[src/rtl/stream_cipher_pkg.sv]
// rtl/stream_cipher_pkg.sv - shared LFSR keystream definitions for the stream encryptor/decryptor pair
package stream_cipher_pkg;
  localparam int LFSR_W       = 64;
  localparam int TAP0         = 0;
  localparam int TAP1         = 1;
  localparam int TAP2         = 3;
  localparam int TAP3         = 4;
  localparam int KEY_BITS_DEF = 6;
  localparam int STEPS_DEF    = 6;

  typedef enum logic [1:0] {IDLE, GEN, KEY} dec_state_t;

  // One shift: feedback bit enters at the MSB, register shifts towards bit 0.
  function automatic logic [LFSR_W-1:0] lfsr_next(input logic [LFSR_W-1:0] s);
    return {s[TAP1] ^ s[TAP0] ^ s[TAP3] ^ s[TAP2], s[LFSR_W-1:1]};
  endfunction
endpackage

[src/rtl/stream_decryptor_if.sv]
// rtl/stream_decryptor_if.sv - cipher-in / plaintext-out handshake bundle
interface stream_decryptor_if;
  logic       in_valid;
  logic [7:0] in_data;
  logic       in_ready;
  logic       out_valid;
  logic [7:0] out_data;
  logic       out_ready;

  modport master (output in_valid, in_data, out_ready, input in_ready, out_valid, out_data);
  modport slave  (input in_valid, in_data, out_ready, output in_ready, out_valid, out_data);
endinterface

[src/rtl/lfsr_keystream.sv]
// rtl/lfsr_keystream.sv - LFSR register, step counter and key register; strobes key_valid on the last step
module lfsr_keystream
  import stream_cipher_pkg::*;
#(
  parameter int STEPS    = STEPS_DEF,
  parameter int KEY_BITS = KEY_BITS_DEF
) (
  input  logic              clk,
  input  logic              rst,
  input  logic              load,
  input  logic [LFSR_W-1:0] seed,
  input  logic              run,
  output logic [7:0]        key,
  output logic              key_valid
);
  localparam int CNT_W = $clog2(STEPS + 1);

  logic [LFSR_W-1:0] lfsr;
  logic [LFSR_W-1:0] lfsr_nxt;
  logic [CNT_W-1:0]  cnt;
  logic              last_step;

  assign lfsr_nxt  = lfsr_next(lfsr);
  assign last_step = (cnt == CNT_W'(STEPS - 1));
  assign key_valid = run && !load && last_step;

  always_ff @(posedge clk) begin
    if (rst) begin
      lfsr <= '0;
      cnt  <= '0;
      key  <= '0;
    end else if (load) begin
      lfsr <= seed;
      cnt  <= '0;
    end else if (run) begin
      lfsr <= lfsr_nxt;
      if (last_step) begin
        cnt <= '0;
        // Key comes from the post-step state so key n reflects STEPS*n shifts.
        key <= 8'(lfsr_nxt[LFSR_W-1 -: KEY_BITS]);
      end else begin
        cnt <= cnt + CNT_W'(1);
      end
    end
  end
endmodule

[src/rtl/stream_decryptor.sv]
// rtl/stream_decryptor.sv - handshaked LFSR stream decryptor: XORs regenerated keystream onto cipher bytes
module stream_decryptor
  import stream_cipher_pkg::*;
#(
  parameter int STEPS    = STEPS_DEF,
  parameter int KEY_BITS = KEY_BITS_DEF
) (
  input  logic                clk,
  input  logic                rst,
  input  logic [LFSR_W-1:0]   seed,
  input  logic                load,
  stream_decryptor_if.slave   bus
);
  dec_state_t state;
  logic [7:0] key;
  logic       key_valid;
  logic       accept;
  logic       out_valid_q;
  logic [7:0] out_data_q;

  lfsr_keystream #(
    .STEPS    (STEPS),
    .KEY_BITS (KEY_BITS)
  ) u_ks (
    .clk       (clk),
    .rst       (rst),
    .load      (load),
    .seed      (seed),
    .run       (state == GEN),
    .key       (key),
    .key_valid (key_valid)
  );

  // A load in the same cycle wins over any accept, so ready is masked by it.
  assign bus.in_ready  = (state == KEY) && (!out_valid_q || bus.out_ready) && !load;
  assign accept        = bus.in_valid && bus.in_ready;
  assign bus.out_valid = out_valid_q;
  assign bus.out_data  = out_data_q;

  always_ff @(posedge clk) begin
    if (rst) begin
      state       <= IDLE;
      out_valid_q <= 1'b0;
      out_data_q  <= 8'h00;
    end else if (load) begin
      state       <= GEN;
      out_valid_q <= 1'b0;
    end else begin
      case (state)
        GEN:     if (key_valid) state <= KEY;
        KEY:     if (accept) state <= GEN;
        default: state <= IDLE;
      endcase
      if (accept) begin
        out_valid_q <= 1'b1;
        out_data_q  <= bus.in_data ^ key;
      end else if (bus.out_ready) begin
        out_valid_q <= 1'b0;
      end
    end
  end
endmodule

[src/flat_wrapper.sv]
// flat-port wrapper written by rule: the top's interface ports become plain ports
module stream_decryptor_flat import stream_cipher_pkg::*;
#(
  parameter int STEPS    = STEPS_DEF,
  parameter int KEY_BITS = KEY_BITS_DEF
)
  (clk, rst, seed, load, bus_in_valid, bus_in_data, bus_out_ready, bus_in_ready, bus_out_valid, bus_out_data);
  stream_decryptor_if bus_i ();
  input  logic clk;
  input  logic rst;
  input  logic [LFSR_W-1:0] seed;
  input  logic load;
  input wire logic [$bits(bus_i.in_valid)-1:0] bus_in_valid;
  input wire logic [$bits(bus_i.in_data)-1:0] bus_in_data;
  input wire logic [$bits(bus_i.out_ready)-1:0] bus_out_ready;
  output wire logic [$bits(bus_i.in_ready)-1:0] bus_in_ready;
  output wire logic [$bits(bus_i.out_valid)-1:0] bus_out_valid;
  output wire logic [$bits(bus_i.out_data)-1:0] bus_out_data;
  assign bus_i.in_valid = bus_in_valid;
  assign bus_i.in_data = bus_in_data;
  assign bus_i.out_ready = bus_out_ready;
  assign bus_in_ready = bus_i.in_ready;
  assign bus_out_valid = bus_i.out_valid;
  assign bus_out_data = bus_i.out_data;
  stream_decryptor #(.STEPS(STEPS), .KEY_BITS(KEY_BITS)) u_core (.clk(clk), .rst(rst), .seed(seed), .load(load), .bus(bus_i));
endmodule
[config.mk]
export PLATFORM = ihp-sg13g2
export DESIGN_NAME = stream_decryptor_flat
export DESIGN_NICKNAME = d
export VERILOG_FILES = /design/src/rtl/stream_cipher_pkg.sv /design/src/rtl/stream_decryptor_if.sv /design/src/rtl/lfsr_keystream.sv /design/src/rtl/stream_decryptor.sv /design/src/flat_wrapper.sv
export SDC_FILE = /design/constraint.sdc
export NUM_CORES = 1
export LEC_CHECK = 0
export ABC_AREA = 1
export ABC_CLOCK_PERIOD_IN_PS = 1200
export BUFFER_PORTS_ARGS = -buffer_cell sg13g2_buf_2
export CAP_MARGIN = 0
export CORE_MARGIN = 22
export CORE_UTILIZATION = 56
export CTS_BUF_LIST = sg13g2_buf_2
export CTS_CLUSTER_DIAMETER = 50
export DETAILED_ROUTE_END_ITERATION = 10
export MAX_ROUTING_LAYER = Metal4
export PLACE_DENSITY = 0.83
export SYNTH_ARGS = -nofsm -noshare
export SYNTH_HDL_FRONTEND = slang
export SYNTH_SLANG_ARGS = --single-unit
[constraint.sdc]
create_clock -name clk -period 1.2 [get_ports clk]
set_clock_uncertainty 0.1 [all_clocks]
set_input_delay 0.06 -clock clk [delete_from_list [all_inputs] [get_ports clk]]
set_output_delay 0.06 -clock clk [all_outputs]
set_load 0.05 [all_outputs]
* Word level (Yosys, flattened, before mapping) *
Cells that the tools add are included.

storage, ports and cells
  bits in registers = 84
  input port bits = 77
  word-level logic and storage cells = 44

cells by class
  add/sub/neg operators = 1
  eq/ne operators = 7
  mux-type cells = 9
  bitwise logic cells = 5
  reduce and logical (&&, ||, !) cells = 15

operator list
  operator               count
  $mux W64               2
  $xor A8 B6 Y8          1
  $ne A3 B2 Y1 const B   2
  $reduce_and A2 Y1      3
  $logic_and A1 B1 Y1    5
  $mux W2                2
  $ne A2 B1 Y1 const B   2
  $pmux W2 S2            1
  $reduce_bool A2 Y1     2
  $add A3 B1 Y3 const B  1
  $eq A3 B3 Y1 const B   1
  $mux W1                3
  $mux W3                1
  $reduce_and A3 Y1      1
  $xor A1 B1 Y1          3
  $eq A2 B1 Y1 const B   1
  $eq A2 B2 Y1 const B   1
  $logic_not A1 Y1       2
  $reduce_or A2 Y1       1
  $logic_or A1 B1 Y1     1
  $not A1 Y1             1

* Logic depth before layout (Yosys ltp) *
Gate-level depths: netlist of the first run.

  depth after elaboration = 8
  depth in mapped cells = 8

* Modules after synthesis *
From an unflattened synthesis of the first run, not the netlist that was laid out.

second synthesis, totals
  cell total of the unflattened synthesis = 417
  area, all modules = 7536.5 um2

modules (own cells, without submodules)
  module            instances  cells an instance  area each (um2)  seq. area each (um2)
  lfsr_keystream    1          342                6375.3           3576.2
  stream_decryptor  1          75                 1161.2           538.9

* Worst setup path after synthesis of the first run *
No wires, ideal clock.

  path kind = reg2reg
  start point = register u_core.out_valid_q (netlist: u_core.bus.out_valid)
  end point = register u_core.out_data_q[5] (netlist: u_core.bus.out_data[5])
  library setup time = 0.119 ns
  arrival time = 1.118 ns
  required time = 0.981 ns
  slack = -0.137 ns
  cell stages (with the launch flop) = 9
  path buffers = 1
  clock period less this slack = 1.337 ns
  path through = dfrbpq_1 > inv_1 > nor2_1 > nor3_2 > nand2_2 > buf_4 > nand2_2 > nand2_2 > nor2_2

between the ends
  cells in the longest elaborated chain, start to end = 6

RTL lines
  what                                RTL line                text
  from (decl)                         stream_decryptor.sv:18  logic out_valid_q;
  from (signal assigned)              stream_decryptor.sv:43  out_valid_q <= 1'b0;
  from (signal assigned)              stream_decryptor.sv:47  out_valid_q <= 1'b0;
  from (signal assigned)              stream_decryptor.sv:55  out_valid_q <= 1'b1;
  $logic_not A1 Y1                    stream_decryptor.sv:35  assign bus.in_ready = (state == KEY) && (!out_valid_q || bus.out_ready) && !load;
  $logic_or A1 B1 Y1                  stream_decryptor.sv:35
  $logic_and A1 B1 Y1 (2 in series)   stream_decryptor.sv:35
  via bus_in_ready                    flat_wrapper.sv:16      output wire logic [$bits(bus_i.in_ready)-1:0] bus_in_ready;
  $logic_and A1 B1 Y1                 stream_decryptor.sv:36  assign accept = bus.in_valid && bus.in_ready;
  $reduce_and A2 Y1 (no source line)  --
  to (signal assigned)                stream_decryptor.sv:56  out_data_q <= bus.in_data ^ key;
  to (decl)                           stream_decryptor.sv:19  logic [7:0] out_data_q;

The timed path passes the listed nets, and every way through them passes these cells.
A chain may end at the register's enable or synchronous reset.

* Worst setup path in the final report of the first run *
  start point = register u_core.state[0]
  end point = register u_core.out_data_q[2] (netlist: u_core.bus.out_data[2])

between the ends
  cells in the longest elaborated chain, start to end = 5

RTL lines
  what                                RTL line                text
  from (decl)                         stream_decryptor.sv:14  dec_state_t state;
  from (signal assigned)              stream_decryptor.sv:42  state <= IDLE;
  from (signal assigned)              stream_decryptor.sv:46  state <= GEN;
  from (signal assigned)              stream_decryptor.sv:50  GEN: if (key_valid) state <= KEY;
  $eq A2 B2 Y1                        stream_decryptor.sv:35
  $logic_and A1 B1 Y1 (2 in series)   stream_decryptor.sv:35
  $logic_and A1 B1 Y1                 stream_decryptor.sv:36
  $reduce_and A2 Y1 (no source line)  --

Every way passes these cells.

==> impl_metrics.py, run 1 <==
metrics = {
    "grt": {
        "globalRoutemetal2Util_pct": 26.4,
        "antenna_found_initial": 0,
        "grt_util_metal4_pct": 0.320,
        "track_usage_pct": 13.1,
        "top_usage_layer": "Metal2",
        "grt_max_degree": 17,
        "grt_first_pass_wirelength_mm": 26.2,
        "grt_pass1_vias": 4032,
        "grt_util_metal3_pct": 12.7,
        "grt_overflow_total": 0,
    },
    "clocking": {
        "cts_buffers": 17,
        "cts_num_sinks": 84,
        "clock_path_buffers": 2,
        "cts_tree": "built",
        "clkTransAtPathRegs_ns": 0.08,
        "clk_latency_ns": 0.34,
        "htree_num_levels": 4,
        "cts_root_buffer": "buf_2",
    },
    "detailed_routing": {
        "wl_per_cell_um": 22.7,
        "drt_first_pass_iters": 5,
        "viasPerCell": 5.46,
        "final_antenna_net_count": 0,
        "vias": 4126,
        "drc_errors": 0,
        "wl_mm": 17.2,
        "drt_iter0_drc": 267,
    },
    "synth": {
        "yosysTopAreaCellShare_pct": 56.3,
        "synth.ff_latch_count": 84,
        "syn_area_sq_um": 7310,
        "synth-xor-area-share_pct": 1.99,
        "synth_compound_area_share_pct": 16.0,
        "yosys-top-cells-count": "nand2_1, dfrbpq_1, a21oi_1, a22oi_1, nor2_1",
        "synth_top_flop_cell": "dfrbpq_1",
        "yosysTopAreaCell": "dfrbpq_1",
        "synth_warnings": 1,
        "ys_types": 23,
        "syn_avg_cell_area_sq_um": 16.1,
        "ys_seq_area_share_pct": 56.3,
        "yosysMostFrequentCell": "nand2_1",
        "yosys.area_share.simple_pct": 20.5,
        "synthMuxAreaShare_pct": 0,
        "syn-instance-count": 454,
        "ys_top_cells_by_area": "dfrbpq_1, nand2_1, a21oi_1, a22oi_1, nor2_1",
        "synth_comb_area_leader": "simple AND/OR/NAND/NOR gates",
    },
    "power_and_ir_drop": {
        "irDropWorstVdd_uv": 13100,
        "p_per_area_nw_per_um2": 524,
        "power.total_mw": 5.45,
        "p_leak_nw": 235,
    },
    "floorplan": {
        "initial_core_util_pct": 56.6,
        "row_count": 30,
        "taps": 0,
        "chipHeight_um": 158,
        "die_x_um": 158,
        "io_pins": 87,
        "die-area_sq_um": 25000,
        "core_area_sq_um": 12900,
    },
    "worst_setup_path": {
        "critPathMaxStageDelay_ns": 0.21,
        "crit_type": "reg -> reg",
        "end_kind": "flop",
        "cpMostUsedCell": "nand2_2",
        "required_ns": 1.32,
        "crit_fanout": 8,
        "r2r_end": "u_core.bus.out_data[2]$_SDFFE_PP0P_",
        "crit_chain": "inv_4 > nand2_2 > nor3_2 > nand2_2 > buf_8 > nand2_1 > nand2_2 > nor2_2",
        "r2r_cells": 8,
        "reg2reg_from": "u_core.state[0]$_SDFFE_PP0P_",
        "ff2ff_setup_slack_ns": 0.02,
        "cp-start-kind": "flop",
        "cp_slowest_cell": "dfrbpq_2",
        "worstPathArrival_ns": 1.30,
    },
    "timing": {
        "worst_pin_slew_ns": 0.204,
        "rsz0062_at_grt": "yes",
        "fin_ws_ns": 0.0168,
        "drv_slew": 0,
        "tns_ns": 0,
        "slew_headroom_pct": 91.9,
        "finalSetupViolCount": 0,
        "report.final.hold_viol_count": 0,
        "drv_fanout": 1,
        "fin_crit_sh_pct": 98.6,
        "max_freq_mhz": 845,
        "min_period_ns": 1.18,
    },
    "place": {
        "hpwlAfterDp_mm": 11.4,
        "finalWeightedCongestion": 0.635,
        "place_ws_ns": 0.0525,
        "portBuffers": 86,
    },
    "layout": {
        "antenna_cells": 0,
        "drive_above_1_share_pct": 18.8,
        "fin_nets": 822,
        "area_growth_pct": 42.4,
    },
    "run_status": {
        "violations": "fanout limit",
        "status": "complete, but fails checks",
    },
    "min_path": {
        "hold_depth": 5,
        "min_to": "u_core.u_ks.lfsr[32]$_SDFFE_PP0P_",
        "hold_start": "load",
        "hold_path.class": "in -> reg",
    },
    "run": {
        "maxCapViolCount": 0,
    },
}
[metrics by stage]
| stage | std cells | hold slack, ns | cell area (sq um) | utilization, % |
|---|---|---|---|---|
| after global placement | 646 | 0.177 | 8840 | 68.5 |
| after floorplan | 537 | 0.0972 | 7930 | - |
| after CTS | 750 | 0.0139 | 10300 | 79.7 |
| after detailed placement | 646 | 0.188 | 8840 | 68.5 |
| after global routing | 755 | 0.00536 | 10400 | 80.6 |
| final | 755 | 0.0300 | 10400 | 80.6 |
[worst max-delay path, delay by kind of cell, from the launching register on]
family | cells | cell delay [ns]
buffers and inverters | 2 | 0.16
DFF | 1 | 0.21
and+or+nand+nor | 6 | 0.60
[cells in the final DEF (no fill, tap or decap), drive strengths merged]
| cell | count |
|---|---|
| a22oi | 49 |
| xnor2 | 2 |
| and2 | 15 |
| tiehi | 84 |
| nor2 | 37 |
| a21oi | 68 |
| buf | 163 |
| nor3 | 8 |
| dlygate4sd3 | 75 |
| nand2b | 2 |
| xor2 | 8 |
| dfrbpq | 84 |
| inv | 29 |
| nor2b | 10 |
| nand3b | 2 |
| o21ai | 2 |
| nand2 | 117 |
[routing by layer]
layer   routed length, um  vias up
Metal1                  -     2088
Metal2               9530     1878
Metal3               6650      160
Metal4                973        0
Metal5                  0        -
[cells by family after synthesis]
logic type / after synthesis
buf+inv: 49
flops: 84
compound gates: 119
xor+xnor: 10
simple gates: 191
other cells: 1
[worst max path at each step]
stage                                            from                                   to  slack [ns]  depth (start not counted)
finish                   u_core.state[0]$_SDFFE_PP0P_  u_core.bus.out_data[2]$_SDFFE_PP0P_        0.02                          8
global route             u_core.state[0]$_SDFFE_PP0P_  u_core.bus.out_data[3]$_SDFFE_PP0P_       -0.07                          8
CTS                      u_core.state[1]$_SDFFE_PP0P_                         bus_in_ready        0.02                          3
detailed placement       u_core.state[1]$_SDFFE_PP0P_    u_core.u_ks.lfsr[52]$_SDFFE_PP0P_        0.05                          6
global placement         u_core.state[1]$_SDFFE_PP0P_    u_core.u_ks.lfsr[48]$_SDFFE_PP0P_        0.11                          6
floorplan           u_core.bus.out_valid$_SDFFE_PP0P_  u_core.bus.out_data[5]$_SDFFE_PP0P_       -0.09                          8
[cell type report]
cell class,count,area [sq um]
clock inverters,12,65.3
clock buffers,17,154
fillers,485,2500
repair buffers,221,2510
flip-flops and latches,84,4120
inverters,17,103
tie cells,84,610
multi-input cells,320,2840
[power breakdown]
group / switching, mW / internal [mW] / total [mW]
registers: 0.0482 / 3.89 / 3.94
clock network: 0.625 / 0.307 / 0.931
logic: 0.266 / 0.311 / 0.577
[flip-flops by register name, indices dropped and copies added (netlist names)]
name                  flops
u_core.u_ks.cnt           3
u_core.bus.out_data       8
u_core.state              2
u_core.bus.out_valid      1
u_core.u_ks.key           6
u_core.u_ks.lfsr         64
[repair_timing]
action | 4_1_cts | 5_1_grt
endpoints found under the setup margin | 0 | 43
resized for setup | 0 | 21
hold endpoints to repair | 84 | 0
setup buffers | 0 | 5
hold buffers | 75 | 0
No activity file was read; power rests on OpenSTA's default activity.
==> inputs of run 2 (changes only) <==
--- a/config.mk
+++ b/config.mk
@@ -5,17 +5,18 @@
 export SDC_FILE = /design/constraint.sdc
 export NUM_CORES = 1
 export LEC_CHECK = 0
-export ABC_AREA = 1
 export ABC_CLOCK_PERIOD_IN_PS = 1200
 export BUFFER_PORTS_ARGS = -buffer_cell sg13g2_buf_2
-export CAP_MARGIN = 0
+export CAP_MARGIN = 20
+export CELL_PAD_IN_SITES_DETAIL_PLACEMENT = 1
+export CELL_PAD_IN_SITES_GLOBAL_PLACEMENT = 1
 export CORE_MARGIN = 22
-export CORE_UTILIZATION = 56
+export CORE_UTILIZATION = 47
 export CTS_BUF_LIST = sg13g2_buf_2
 export CTS_CLUSTER_DIAMETER = 50
 export DETAILED_ROUTE_END_ITERATION = 10
 export MAX_ROUTING_LAYER = Metal4
-export PLACE_DENSITY = 0.83
+export PLACE_DENSITY_LB_ADDON = 0.1
 export SYNTH_ARGS = -nofsm -noshare
 export SYNTH_HDL_FRONTEND = slang
 export SYNTH_SLANG_ARGS = --single-unit
==> run 2 against run 1 <==
Effect of this change:
- sequential power is 1% higher
- global-route usage is 2.6 points lower
- the flow still finishes with violations (fanout limit)
- total power is 5.7% higher
- sequential share of layout area is 3.0 points lower
- critical endpoint is now u_core.u_ks.lfsr[53]$_SDFFE_PP0P_
- largest cell class unchanged
- non-clock buffer count is 7 higher
- largest power group unchanged
- setup slack better by 0.0053 ns
- critical path depth is 2 lower
==> impl_metrics.py, run 2 <==
metrics = {
    "layout": {
        "area_growth_pct": 36.4,
        "regMostFlops": "u_core.u_ks.lfsr",
        "antenna_cells": 0,
        "final_area_sq_um": 11200,
        "layout_commonest_cell": "buf_2",
        "drive_above_1_share_pct": 17.3,
        "fin_cells": 761,
        "final_cell_mix": "buf_2, dfrbpq_1, tiehi",
        "largest_reg_flops": 64,
        "fin_nets": 828,
        "final_util_pct": 66.3,
    },
    "place": {
        "placed_cell_area_sq_um": 9520,
        "hpwlAfterDp_mm": 12.3,
        "portBuffers": 86,
        "place_ws_ns": 0.00308,
        "finalWeightedCongestion": 0.619,
        "dp.cells": 644,
    },
    "worst_setup_path": {
        "r2r_end": "u_core.u_ks.lfsr[53]$_SDFFE_PP0P_",
        "cp-endpoint": "u_core.u_ks.lfsr[53]$_SDFFE_PP0P_",
        "ff2ff_setup_slack_ns": 0.02,
        "cp-start-kind": "flop",
        "cp_slowest_cell": "dfrbpq_1",
        "crit_type": "reg -> reg",
        "end_kind": "flop",
        "crit_chain": "nor2b_2 > buf_2 > buf_8 > mux2_1 > o21ai_1 > nor2_1",
        "required_ns": 1.31,
        "worstPathArrival_ns": 1.29,
        "crit_fanout": 8,
        "startpoint": "u_core.state[0]$_SDFFE_PP0P_",
        "reg2reg_from": "u_core.state[0]$_SDFFE_PP0P_",
        "critPathMaxStageDelay_ns": 0.20,
        "r2r_cells": 6,
    },
    "synth": {
        "yosys-top-cells-count": "dfrbpq_1, nor2_1, nand2b_1, o21ai_1, mux2_1",
        "synth_top_flop_cell": "dfrbpq_1",
        "synth_warnings": 1,
        "yosysMostFrequentCell": "dfrbpq_1",
        "yosysTopAreaCellShare_pct": 49.9,
        "ys_seq_area_share_pct": 49.9,
        "syn_area_sq_um": 8240,
        "ys_types": 27,
        "syn-instance-count": 457,
        "synth.ff_latch_count": 84,
        "syn_avg_cell_area_sq_um": 18.0,
        "ys_top_cells_by_area": "dfrbpq_1, mux2_1, nand2b_1, nor2_1, o21ai_1",
        "yosysTopAreaCell": "dfrbpq_1",
    },
    "detailed_routing": {
        "final_antenna_net_count": 0,
        "highest_layer": "Metal4",
        "drt_iter0_drc": 186,
        "vias": 3744,
        "routed-wl-metal3_mm": 6.68,
        "wl_mm": 17.5,
        "wl_per_cell_um": 23.0,
        "wl_metal2_mm": 10.6,
        "metal4WireLength_um": 214,
        "drt_first_pass_iters": 4,
        "viasPerCell": 4.92,
        "drc_errors": 0,
    },
    "grt": {
        "track_usage_pct": 10.5,
        "grt_max_degree": 17,
        "grt_first_pass_wirelength_mm": 27.0,
        "grt_pass1_vias": 4208,
        "antenna_found_initial": 0,
        "grt_overflow_total": 0,
    },
    "timing": {
        "max_freq_mhz": 849,
        "drv_fanout": 1,
        "min_period_ns": 1.18,
        "report.final.hold_viol_count": 0,
        "fin_crit_sh_pct": 98.2,
        "drv_slew": 0,
        "slew_headroom_pct": 91.6,
        "rsz0062_at_grt": "yes",
        "finalSetupViolCount": 0,
        "worst_pin_slew_ns": 0.211,
        "fin_ws_ns": 0.0222,
    },
    "clocking": {
        "cts_root_buffer": "buf_2",
        "htree_num_levels": 4,
        "cts_tree": "built",
        "clock_path_buffers": 2,
        "clkTransAtPathRegs_ns": 0.08,
        "clk_latency_ns": 0.32,
        "cts_num_sinks": 84,
        "cts_buffers": 17,
    },
    "floorplan": {
        "die_x_um": 176,
        "taps": 0,
        "core_area_sq_um": 17000,
        "die-area_sq_um": 31100,
        "initial_core_util_pct": 48.6,
        "io_pins": 87,
        "row_count": 34,
        "chipHeight_um": 176,
    },
    "run_status": {
        "status": "complete, but fails checks",
        "violations": "fanout limit",
    },
    "power_and_ir_drop": {
        "p_per_area_nw_per_um2": 512,
        "irDropWorstVdd_uv": 9900,
        "p_leak_nw": 363,
        "power.total_mw": 5.76,
    },
    "run": {
        "maxCapViolCount": 0,
    },
    "min_path": {
        "hold_path.class": "in -> reg",
    },
}
run 2: cell families after synthesis:
family          count (synthesis)  synth area share (%)
mux                            63                  13.9
simple gates                  180                  18.2
buf+inv                        39                  7.39
other cells                     1                0.0880
flops                          84                  49.9
xor+xnor                       10                  1.76
compound gates                 80                  8.82
run 2: report_power, final:
group          switching (mW)  internal (mW)
Combinational           0.325          0.514
Clock                   0.634          0.307
Sequential             0.0566           3.92
run 2: cell type report:
| cell class | count | area (sq um) |
|---|---|---|
| fillers | 1091 | 5720 |
| flip-flops and latches | 84 | 4120 |
| multi-input cells | 333 | 3520 |
| repair buffers | 228 | 2760 |
| tie cells | 84 | 610 |
| clock buffers | 17 | 154 |
| clock inverters | 12 | 65.3 |
| inverters | 3 | 16.3 |
run 2: metal layers:
layer   vias up  track usage [%]
Metal1     2094                -
Metal2     1623             20.5
Metal3       27             10.8
Metal4        0           0.0876
Metal5        -                -
run 2: worst min path at each step:
stage / startpoint / end / slack [ns] / cells after the start
2_1_floorplan: bus_in_data[7] / u_core.bus.out_data[7]$_SDFFE_PP0P_ / 0.06 / 2
3_3_place_gp: bus_in_data[6] / u_core.bus.out_data[6]$_SDFFE_PP0P_ / 0.13 / 3
3_5_place_dp: bus_in_data[7] / u_core.bus.out_data[7]$_SDFFE_PP0P_ / 0.16 / 3
4_1_cts: bus_in_valid / u_core.bus.out_valid$_SDFFE_PP0P_ / 0.004 / 5
5_1_grt: bus_in_data[7] / u_core.bus.out_data[7]$_SDFFE_PP0P_ / 0.15 / 4
6_report: bus_in_data[6] / u_core.bus.out_data[6]$_SDFFE_PP0P_ / 0.20 / 4
run 2: repair_timing:
action / CTS / global route
gates cloned: 0 / 0
endpoints found under the setup margin: 7 / 36
hold endpoints to repair: 76 / 1
gates resized for setup: 3 / 19
setup buffers: 1 / 11
hold buffers: 75 / 1
pin swaps: 0 / 2
run 2: critical path: cells and delay by family (launching register included):
kind	cells	cell delay, ns
AOI/OAI and AO/OA	1	0.12
muxes	1	0.16
buffers and inverters	2	0.23
DFF	1	0.20
and+or+nand+nor	2	0.25
run 2: through the flow:
stage               TNS [ns]  hold WS (ns)
floorplan                  0        0.0635
global placement           0         0.133
detailed placement         0         0.155
CTS                        0       0.00364
global route          -0.480         0.152
finish                     0         0.199
